### src/rtl/tick_reset_gen_pkg.sv
// Shared defaults and types for the tick/reset sequencer.
package tick_reset_gen_pkg;

  localparam int unsigned NUM_CH_DEF    = 32'd2;
  localparam int unsigned DIV_W_DEF     = 32'd16;
  localparam int unsigned DELAY_BIT_DEF = 32'd15;
  localparam int unsigned DB_BITS_DEF   = 32'd16;

  typedef logic [DIV_W_DEF-1:0] div_t;

  localparam div_t DIV_INIT_DEF = 16'd500;

  // A load always arms the shadow; otherwise a pending update is consumed at the wrap.
  function automatic logic pend_next(input logic pend, input logic wrap, input logic load);
    return load | (pend & ~wrap);
  endfunction

endpackage

### src/rtl/tick_chan.sv
// One tick channel: wrap counter, active/shadow divisor, tick pulse and half-rate square wave.
module tick_chan
  import tick_reset_gen_pkg::*;
#(
  parameter int unsigned DIV_W    = DIV_W_DEF,
  parameter int unsigned DIV_INIT = DIV_INIT_DEF
) (
  input  logic             clk,
  input  logic             clr,
  input  logic [DIV_W-1:0] div_in,
  input  logic             div_load,
  output logic             tick_out,
  output logic             half_out
);

  localparam logic [DIV_W-1:0] INIT_V  = DIV_W'(DIV_INIT);
  localparam logic [DIV_W-1:0] CNT_ONE = {{(DIV_W-1){1'b0}}, 1'b1};

  logic [DIV_W-1:0] cnt_r;
  logic [DIV_W-1:0] div_act_r;
  logic [DIV_W-1:0] div_sh_r;
  logic             pend_r;
  logic             tick_r;
  logic             half_r;

  logic             wrap_s;
  logic [DIV_W-1:0] cnt_d;
  logic [DIV_W-1:0] act_d;
  logic [DIV_W-1:0] sh_d;
  logic             pend_d;
  logic             half_d;

  // Next-state: the active divisor only changes at a wrap, so a period is never cut short
  always_comb begin
    wrap_s = (cnt_r == div_act_r);
    cnt_d  = cnt_r + CNT_ONE;
    act_d  = div_act_r;
    sh_d   = div_sh_r;
    half_d = half_r;
    if (wrap_s) begin
      cnt_d  = {DIV_W{1'b0}};
      half_d = ~half_r;
      if (pend_r) begin
        act_d = div_sh_r;
      end else begin
        act_d = div_act_r;
      end
    end else begin
      cnt_d  = cnt_r + CNT_ONE;
      half_d = half_r;
    end
    if (div_load) begin
      sh_d = div_in;
    end else begin
      sh_d = div_sh_r;
    end
    pend_d = pend_next(pend_r, wrap_s, div_load);
  end

  // Channel state register with synchronous clear
  always_ff @(posedge clk) begin
    if (clr) begin
      cnt_r     <= {DIV_W{1'b0}};
      div_act_r <= INIT_V;
      div_sh_r  <= INIT_V;
      pend_r    <= 1'b0;
      tick_r    <= 1'b0;
      half_r    <= 1'b0;
    end else begin
      cnt_r     <= cnt_d;
      div_act_r <= act_d;
      div_sh_r  <= sh_d;
      pend_r    <= pend_d;
      tick_r    <= wrap_s;
      half_r    <= half_d;
    end
  end

  assign tick_out = tick_r;
  assign half_out = half_r;

endmodule

### src/rtl/tick_reset_gen.sv
// Multi-channel tick generator and button-driven reset stretcher for the LED panel tops.
// Define TICK_RESET_GEN_DEBOUNCE_EN to build the button debouncer; otherwise the synchronised button feeds clr directly.
module tick_reset_gen
  import tick_reset_gen_pkg::*;
#(
  parameter int unsigned NUM_CH    = NUM_CH_DEF,
  parameter int unsigned DIV_W     = DIV_W_DEF,
  parameter int unsigned DIV_INIT  = DIV_INIT_DEF,
  parameter int unsigned DELAY_BIT = DELAY_BIT_DEF,
  parameter int unsigned DB_BITS   = DB_BITS_DEF
) (
  input  logic                    clk,
  input  logic                    reset,
  input  logic                    btn_in,
  input  logic [NUM_CH*DIV_W-1:0] div_in,
  input  logic [NUM_CH-1:0]       div_load,
  output logic [NUM_CH-1:0]       tick_out,
  output logic [NUM_CH-1:0]       half_out,
  output logic                    rst_out,
  output logic                    ready_out
);

  localparam logic [DELAY_BIT:0] DCNT_ONE = {{DELAY_BIT{1'b0}}, 1'b1};

  logic btn_meta_r;
  logic btn_sync_r;
  logic btn_db_s;
  logic clr_s;

  logic [DELAY_BIT:0] dcnt_r;
  logic [DELAY_BIT:0] dcnt_d;
  logic               rst_r;
  logic               rst_d;
  logic               ready_r;

  // Two-flop synchroniser for the raw button
  always_ff @(posedge clk) begin
    if (reset) begin
      btn_meta_r <= 1'b0;
      btn_sync_r <= 1'b0;
    end else begin
      btn_meta_r <= btn_in;
      btn_sync_r <= btn_meta_r;
    end
  end

`ifdef TICK_RESET_GEN_DEBOUNCE_EN
  localparam logic [DB_BITS-1:0] DB_LAST = {DB_BITS{1'b1}};
  localparam logic [DB_BITS-1:0] DB_ONE  = {{(DB_BITS-1){1'b0}}, 1'b1};

  logic [DB_BITS-1:0] db_cnt_r;
  logic               btn_db_r;

  // Follow the synchronised button only after it has disagreed for a full window
  always_ff @(posedge clk) begin
    if (reset) begin
      db_cnt_r <= {DB_BITS{1'b0}};
      btn_db_r <= 1'b0;
    end else if (btn_sync_r != btn_db_r) begin
      if (db_cnt_r == DB_LAST) begin
        db_cnt_r <= {DB_BITS{1'b0}};
        btn_db_r <= btn_sync_r;
      end else begin
        db_cnt_r <= db_cnt_r + DB_ONE;
        btn_db_r <= btn_db_r;
      end
    end else begin
      db_cnt_r <= {DB_BITS{1'b0}};
      btn_db_r <= btn_db_r;
    end
  end

  assign btn_db_s = btn_db_r;
`else
  assign btn_db_s = btn_sync_r;
`endif

  assign clr_s = reset | btn_db_s;

  // Stretcher: count clean cycles after clr, saturating once the delay bit sets
  always_comb begin
    dcnt_d = dcnt_r;
    rst_d  = 1'b1;
    if (clr_s) begin
      dcnt_d = {(DELAY_BIT+1){1'b0}};
      rst_d  = 1'b1;
    end else if (dcnt_r[DELAY_BIT]) begin
      dcnt_d = dcnt_r;
      rst_d  = 1'b0;
    end else begin
      dcnt_d = dcnt_r + DCNT_ONE;
      rst_d  = 1'b1;
    end
  end

  // Stretcher state and registered reset/ready outputs
  always_ff @(posedge clk) begin
    if (reset) begin
      dcnt_r  <= {(DELAY_BIT+1){1'b0}};
      rst_r   <= 1'b1;
      ready_r <= 1'b0;
    end else begin
      dcnt_r  <= dcnt_d;
      rst_r   <= rst_d;
      ready_r <= ~rst_d;
    end
  end

  assign rst_out   = rst_r;
  assign ready_out = ready_r;

  for (genvar gi = 0; gi < NUM_CH; gi++) begin : g_chan
    tick_chan #(
      .DIV_W    (DIV_W),
      .DIV_INIT (DIV_INIT)
    ) u_chan (
      .clk      (clk),
      .clr      (clr_s),
      .div_in   (div_in[gi*DIV_W +: DIV_W]),
      .div_load (div_load[gi]),
      .tick_out (tick_out[gi]),
      .half_out (half_out[gi])
    );
  end

endmodule

### config.mk
export PLATFORM = ihp-sg13g2
export DESIGN_NAME = tick_reset_gen
export DESIGN_NICKNAME = d
export VERILOG_FILES = /design/src/rtl/tick_reset_gen_pkg.sv /design/src/rtl/tick_chan.sv /design/src/rtl/tick_reset_gen.sv
export SDC_FILE = /design/constraint.sdc
export NUM_CORES = 1
export LEC_CHECK = 0
export BUFFER_PORTS_ARGS = -buffer_cell sg13g2_buf_2
export CAP_MARGIN = 20
export CORE_MARGIN = 24
export CORE_UTILIZATION = 55
export DETAILED_ROUTE_END_ITERATION = 10
export GPL_TIMING_DRIVEN = 0
export PLACE_DENSITY_LB_ADDON = 0.2
export SYNTH_ARGS = -nofsm -noshare
export SYNTH_HDL_FRONTEND = slang
export SYNTH_SLANG_ARGS = --single-unit
### constraint.sdc
create_clock -name clk -period 1.7 [get_ports clk]
set_input_delay 0.34 -clock clk [delete_from_list [all_inputs] [get_ports clk]]
set_output_delay 0.34 -clock clk [all_outputs]
set_load 0.05 [all_outputs]
==> results_dict.tcl, run 1 <==
set metrics [dict create \
    diodes 0 \
    start_util_pct 56.12 \
    timing.rr.start "g_chan[1].u_chan.cnt_r[9]" \
    worstHoldStart "reset" \
    die_h_microns 186.8 \
    setup_viol_count_final 0 \
    p_leak_uw 0.4211 \
    wirelength_metal2_microns 10620 \
    drv_fanout 1 \
    hold_viol_final 0 \
    cts_tree "built" \
    syn_inst 586 \
    critical_path_class "reg -> reg" \
    grt_start_max_net_pins 17 \
    clk_latency_ns 0.36 \
    routed_wl_microns 18530 \
    ctsLongestPathBuffers 3 \
    vias_per_cell 5.302 \
    cts_buffers 49 \
    die_width_microns 186.8 \
    synthToLayoutAreaGrowth_pct 28.41 \
    yosysUniqueCellTypes 28 \
    first_iter_violations 181 \
    fin_worst_skew_ns 0.004918 \
    ys.warnings.count 1 \
    dieArea_sq_mm 0.03489 \
    gr-total-overflow 0 \
    period_minus_slack_ns 1.538 \
    critPathRequiredTime_ns 1.93 \
    violations "fanout limit" \
    cp.arrival_ns 1.77 \
    slew_violations 0 \
    dr_wl_metal3_microns 7637 \
    core_sq_mm 0.01888 \
    ios 43 \
    buffer_ports.inserted 40 \
    drtPass1Iterations 5 \
    via_count 4395 \
    placed_area_sq_mm 0.01203 \
    fin_nets 862 \
    drive_above_1_share_pct 13.87 \
    finish.utilization_pct 72.07 \
    grt_util_all_layers_pct 7.581 \
    crit_fanout 8 \
    period_share_pct 90.47 \
    peakVddDrop_mv 8.013 \
    grt_pass1_wl_microns 29880 \
    tns_ns 0 \
    path_clk_slew_ns 0.02 \
    crit_start "g_chan[1].u_chan.cnt_r[9]" \
    tap_cells 0 \
    startpoint_type "register" \
    grt_setup_unrepaired "no" \
    drcViolationCount 0 \
    ff2ff_path_depth 9 \
    dp_hpwl_microns 13740 \
    hold_path_class "in -> reg" \
    h-tree-depth 5 \
    antenna_left 0 \
    max-cap-violations 0 \
    rows 36 \
    wl_metal4_microns 271 \
    worstHoldPathCells 2 \
    cp-end-kind "register" \
    worstMarginPinSlew_ns 0.3158 \
    gp_congestion 0.5068 \
    status "finished with violations" \
    maxSlewHeadroom_pct 87.40 \
    root_buffer "buf_8" \
    antenna_found_initial 0 \
    synth-seq-area-share_pct 56.41 \
    stdcell_count 829 \
    holdWs_ns 0.1167 \
    ys_ff_latch 122 \
    final_cell_area_sq_mm 0.01360 \
    postCtsSetupBuffers 0 \
    grt_pass1_vias 4630 \
    cts.sinks 122 \
    wl_per_cell_microns 22.35 \
    syn_avg_cell_area_sq_um 18.08 \
    fmax_ghz 0.6502 \
    synth_area_sq_mm 0.01059 \
    dp.cells 774 \
    power_per_cell_area_mw_per_mm2 591.5 \
]
[where the power goes]
part / internal (uW) / switching [uW] / total [uW]
clock network: 2790 / 1090 / 3880
logic: 92.9 / 150 / 243
registers: 3900 / 27.3 / 3920
[per-layer routing]
metal | GRT usage (%) | vias up | share of wire [%]
Metal2 | 19.94 | 1947 | 57
Metal3 | 11.36 | 55 | 41
Metal1 | - | 2393 | -
Metal4 | 0 | 0 | 1.5
Metal5 | 0 | - | 0
[cell families after synthesis]
family / Yosys count / share of synthesized area (%)
muxes: 6 / 1.028
xor gates and xnor gates: 77 / 10.55
and+or+nand+nor: 262 / 21.31
buffers and inverters: 48 / 4.641
DFF: 122 / 56.41
other: 1 / 0.06850
AOI/OAI and AO/OA: 70 / 5.994
[sequential cells by signal (all words and copies together), names as in the netlist, 2 cells and up]
register / count
g_chan.u_chan.div_sh_r: 32
g_chan.u_chan.tick_out: 2
dcnt_r: 16
g_chan.u_chan.half_out: 2
g_chan.u_chan.cnt_r: 32
g_chan.u_chan.pend_r: 2
g_chan.u_chan.div_act_r: 32
[through the flow]
step | setup slack (ns) | power (uW)
3_5_place_dp | 0.05150 | 4183
6_report | 0.1620 | 8047
4_1_cts | 0.004956 | 8064
5_1_grt | 0.01687 | 8264
3_3_place_gp | 0.2707 | 4159
2_1_floorplan | 0.5234 | 4096
[timing repair]
action	in CTS	in global routing
setup endpoints to repair	0	15
resized for setup	0	5
hold buffers	0	0
[cell usage in the layout, fill, tap and decap left out, drive strengths merged]
cell    netlist  final
buf          42    158
dfrbpq      122    122
tiehi         1    122
nand2        65     65
xor2         60     60
nor2         59     59
nand3        48     48
nand2b       45     45
o21ai        36     36
a21oi        34     34
xnor2        17     17
inv           6     12
and2         12     12
nor4         12     12
nand4         9      9
mux2          6      6
nor2b         4      4
nor3          4      4
or2           3      3
and4          1      1
[layout make-up]
type                            count  area, sq um
Inverter                            6        32.66
Clock buffer                       49         1504
Fill cell                         849         5273
Sequential cell                   122         5977
Multi-Input combinational cell    415         4151
Buffer                             42        459.0
Clock inverter                      6        32.66
Tie cell                          122        885.4
Timing Repair Buffer               67        562.5
[critical path: stages (launching register included)]
cell and delay [ns]:
dfrbpq_1 0.21, xor2_1 0.11, nor4_1 0.24, nand4_1 0.16, buf_4 0.13, or2_1 0.12, buf_8 0.10, buf_16 0.07
buf_1 0.15, o21ai_1 0.12
[Yosys cell counts]
master	number	area, sq um
buf_8	5	117.9
and2_1	12	108.9
nand2_2	2	21.77
or2_1	3	27.22
nand2_1	63	457.2
inv_1	6	32.66
nor2_2	1	10.89
dfrbpq_1	122	5977
nor4_1	8	87.09
buf_4	4	58.06
and4_1	1	14.52
xnor2_1	17	246.8
buf_2	3	27.22
buf_16	1	45.36
nor2b_1	4	36.29
nor4_2	4	87.09
nor2_1	58	420.9
mux2_1	6	108.9
xor2_1	60	870.9
buf_1	29	210.5
a21oi_1	34	308.4
o21ai_1	36	326.6
nor3_2	1	16.33
nor3_1	3	27.22
nand4_1	9	97.98
nand2b_1	45	408.2
nand3_1	48	435.5
tiehi	1	7.258
[final timing paths]
check	end	slack [ns]
worst max-delay path	g_chan[1].u_chan.div_act_r[11]	0.16
worst min register to register	btn_db_s	0.26
worst min-delay path	btn_meta_r	0.12
worst max register to register	g_chan[1].u_chan.div_act_r[11]	0.16
(Power assumes the default switching activity.)
==> run 2: changes to the inputs <==
--- a/config.mk
+++ b/config.mk
@@ -8,7 +8,7 @@
 export BUFFER_PORTS_ARGS = -buffer_cell sg13g2_buf_2
 export CAP_MARGIN = 20
 export CORE_MARGIN = 24
-export CORE_UTILIZATION = 55
+export CORE_UTILIZATION = 50
 export DETAILED_ROUTE_END_ITERATION = 10
 export GPL_TIMING_DRIVEN = 0
 export PLACE_DENSITY_LB_ADDON = 0.2
==> results_dict.tcl, run 2 (synthesis gave the netlist of run 1 again) <==
set metrics [dict create \
    power_switching_uw 1249 \
    dieArea_sq_mm 0.03747 \
    pre_cts_ws_ns 0.05641 \
    p_leak_uw 0.5120 \
    clk_latency_ns 0.36 \
    drtPass1Iterations 4 \
    grt_pass1_wl_microns 28570 \
    power_per_cell_area_mw_per_mm2 590.8 \
    die_width_microns 193.6 \
    wl_metal4_microns 172 \
    rows 37 \
    drive_above_1_share_pct 13.75 \
    wirelength_metal2_microns 10020 \
    hold_viol_final 0 \
    via_count 4368 \
    wl_per_cell_microns 21.54 \
    ctsLongestPathBuffers 3 \
    swShare_pct 15.55 \
    status "finished with violations" \
    gp_congestion 0.5185 \
    dr_wl_metal3_microns 7650 \
    fin_worst_skew_ns 0.009327 \
    grt_util_all_layers_pct 6.649 \
    antenna_left 0 \
    reg_top3 "g_chan.u_chan.cnt_r x32, g_chan.u_chan.div_act_r x32, g_chan.u_chan.div_sh_r x32" \
    cp.arrival_ns 1.76 \
    die_h_microns 193.6 \
    clockPowerShare_pct 48.2 \
    root_buffer "buf_8" \
    grt_start_max_net_pins 17 \
    core_sq_mm 0.02034 \
    startpoint_type "register" \
    diodes 0 \
    p_seq_share_pct 48.8 \
    ios 43 \
    vias_per_cell 5.269 \
    cts_buffers 49 \
    routed_wl_microns 17850 \
    maxSlewHeadroom_pct 87.43 \
    comb_power_share_pct 3.0 \
    grt_setup_unrepaired "no" \
    buffer_ports.inserted 40 \
    dp_hpwl_microns 13560 \
    setup_viol_count_final 0 \
    hold_path_class "in -> reg" \
    drcViolationCount 0 \
    max-cap-violations 0 \
    first_iter_violations 189 \
    drv_fanout 1 \
    h-tree-depth 5 \
    period_share_pct 90.58 \
    final_cell_mix "dfrbpq_1, tiehi, nand2_1" \
    fmax_ghz 0.6494 \
    tap_cells 0 \
    holdWs_ns 0.1148 \
    setup_ws_ns 0.1601 \
    dp.cells 774 \
    stdcell_count 829 \
    postCtsSetupBuffers 0 \
    period_minus_slack_ns 1.540 \
    hold_buffers 0 \
    cts_tree "built" \
    worstMarginPinSlew_ns 0.3152 \
    peakVddDrop_mv 7.780 \
    fin_nets 862 \
    critPathRequiredTime_ns 1.92 \
    antenna_found_initial 0 \
    grt_pass1_vias 4584 \
    cp-end-kind "register" \
    crit_fanout 8 \
    path_clk_slew_ns 0.02 \
    cts.sinks 122 \
    finish.utilization_pct 66.83 \
    slew_violations 0 \
    synthToLayoutAreaGrowth_pct 28.31 \
    tns_ns 0 \
    p_int_uw 6782 \
    gr-total-overflow 0 \
    critical_path_class "reg -> reg" \
    start_util_pct 52.08 \
    violations "fanout limit" \
]
==> run 2: repair_timing <==
action                                 4_1_cts  5_1_grt
endpoints found under the hold margin        0        0
setup endpoints to repair                    0       14
gates resized for setup                      0        4
==> run 2: final timing paths <==
check | from | endpoint | slack [ns] | cells past startpoint
worst max-delay path | g_chan[0].u_chan.cnt_r[9] | g_chan[0].u_chan.div_act_r[6] | 0.16 | 9
worst min-delay path | reset | btn_meta_r | 0.11 | 2
worst max register to register | g_chan[0].u_chan.cnt_r[9] | g_chan[0].u_chan.div_act_r[6] | 0.16 | 9
worst min register to register | btn_meta_r | btn_db_s | 0.26 | 1
==> run 2: routing by layer <==
metal | track usage [%] | part of all wire [%] | vias up
Metal5 | 0 | 0.084 | -
Metal4 | 0 | 0.96 | 3
Metal3 | 10.62 | 43 | 53
Metal2 | 16.63 | 56 | 1926
Metal1 | - | - | 2386
==> run 2: worst max-delay path, stage by stage (launching register included) <==
cell and delay [ns]:
dfrbpq_1 0.22, xor2_1 0.12, nor4_1 0.21, nand4_1 0.16, buf_4 0.11, buf_2 0.13
buf_8 0.10, buf_2 0.13, o21ai_1 0.12, nand3_1 0.10
==> run 2: through the flow <==
step                      area, sq um  total power, uW
after floorplan                 11470             4096
after global placement          11840             4160
after detailed placement        12030             4183
after CTS                       13570             8060
after global routing            13590             8250
final                           13590             8031
==> run 2: area by class of cell <==
type,count,area (sq um)
inverters,6,32.66
plain buffers,42,459.0
tie cells,122,885.4
flip-flops and latches,122,5977
repair buffers,67,562.5
clock inverters,6,32.66
clock buffers,49,1504
fillers,977,6748
multi-input cells,415,4140
==> run 2: power by group through the flow <==
stage | registers [uW] | clock network (uW) | logic, uW
3_5_place_dp | 3950 | 0 | 234
6_report | 3920 | 3870 | 242
3_3_place_gp | 3950 | 0 | 212
4_1_cts | 3920 | 3900 | 235
2_1_floorplan | 3940 | 0 | 155
5_1_grt | 3930 | 4050 | 272
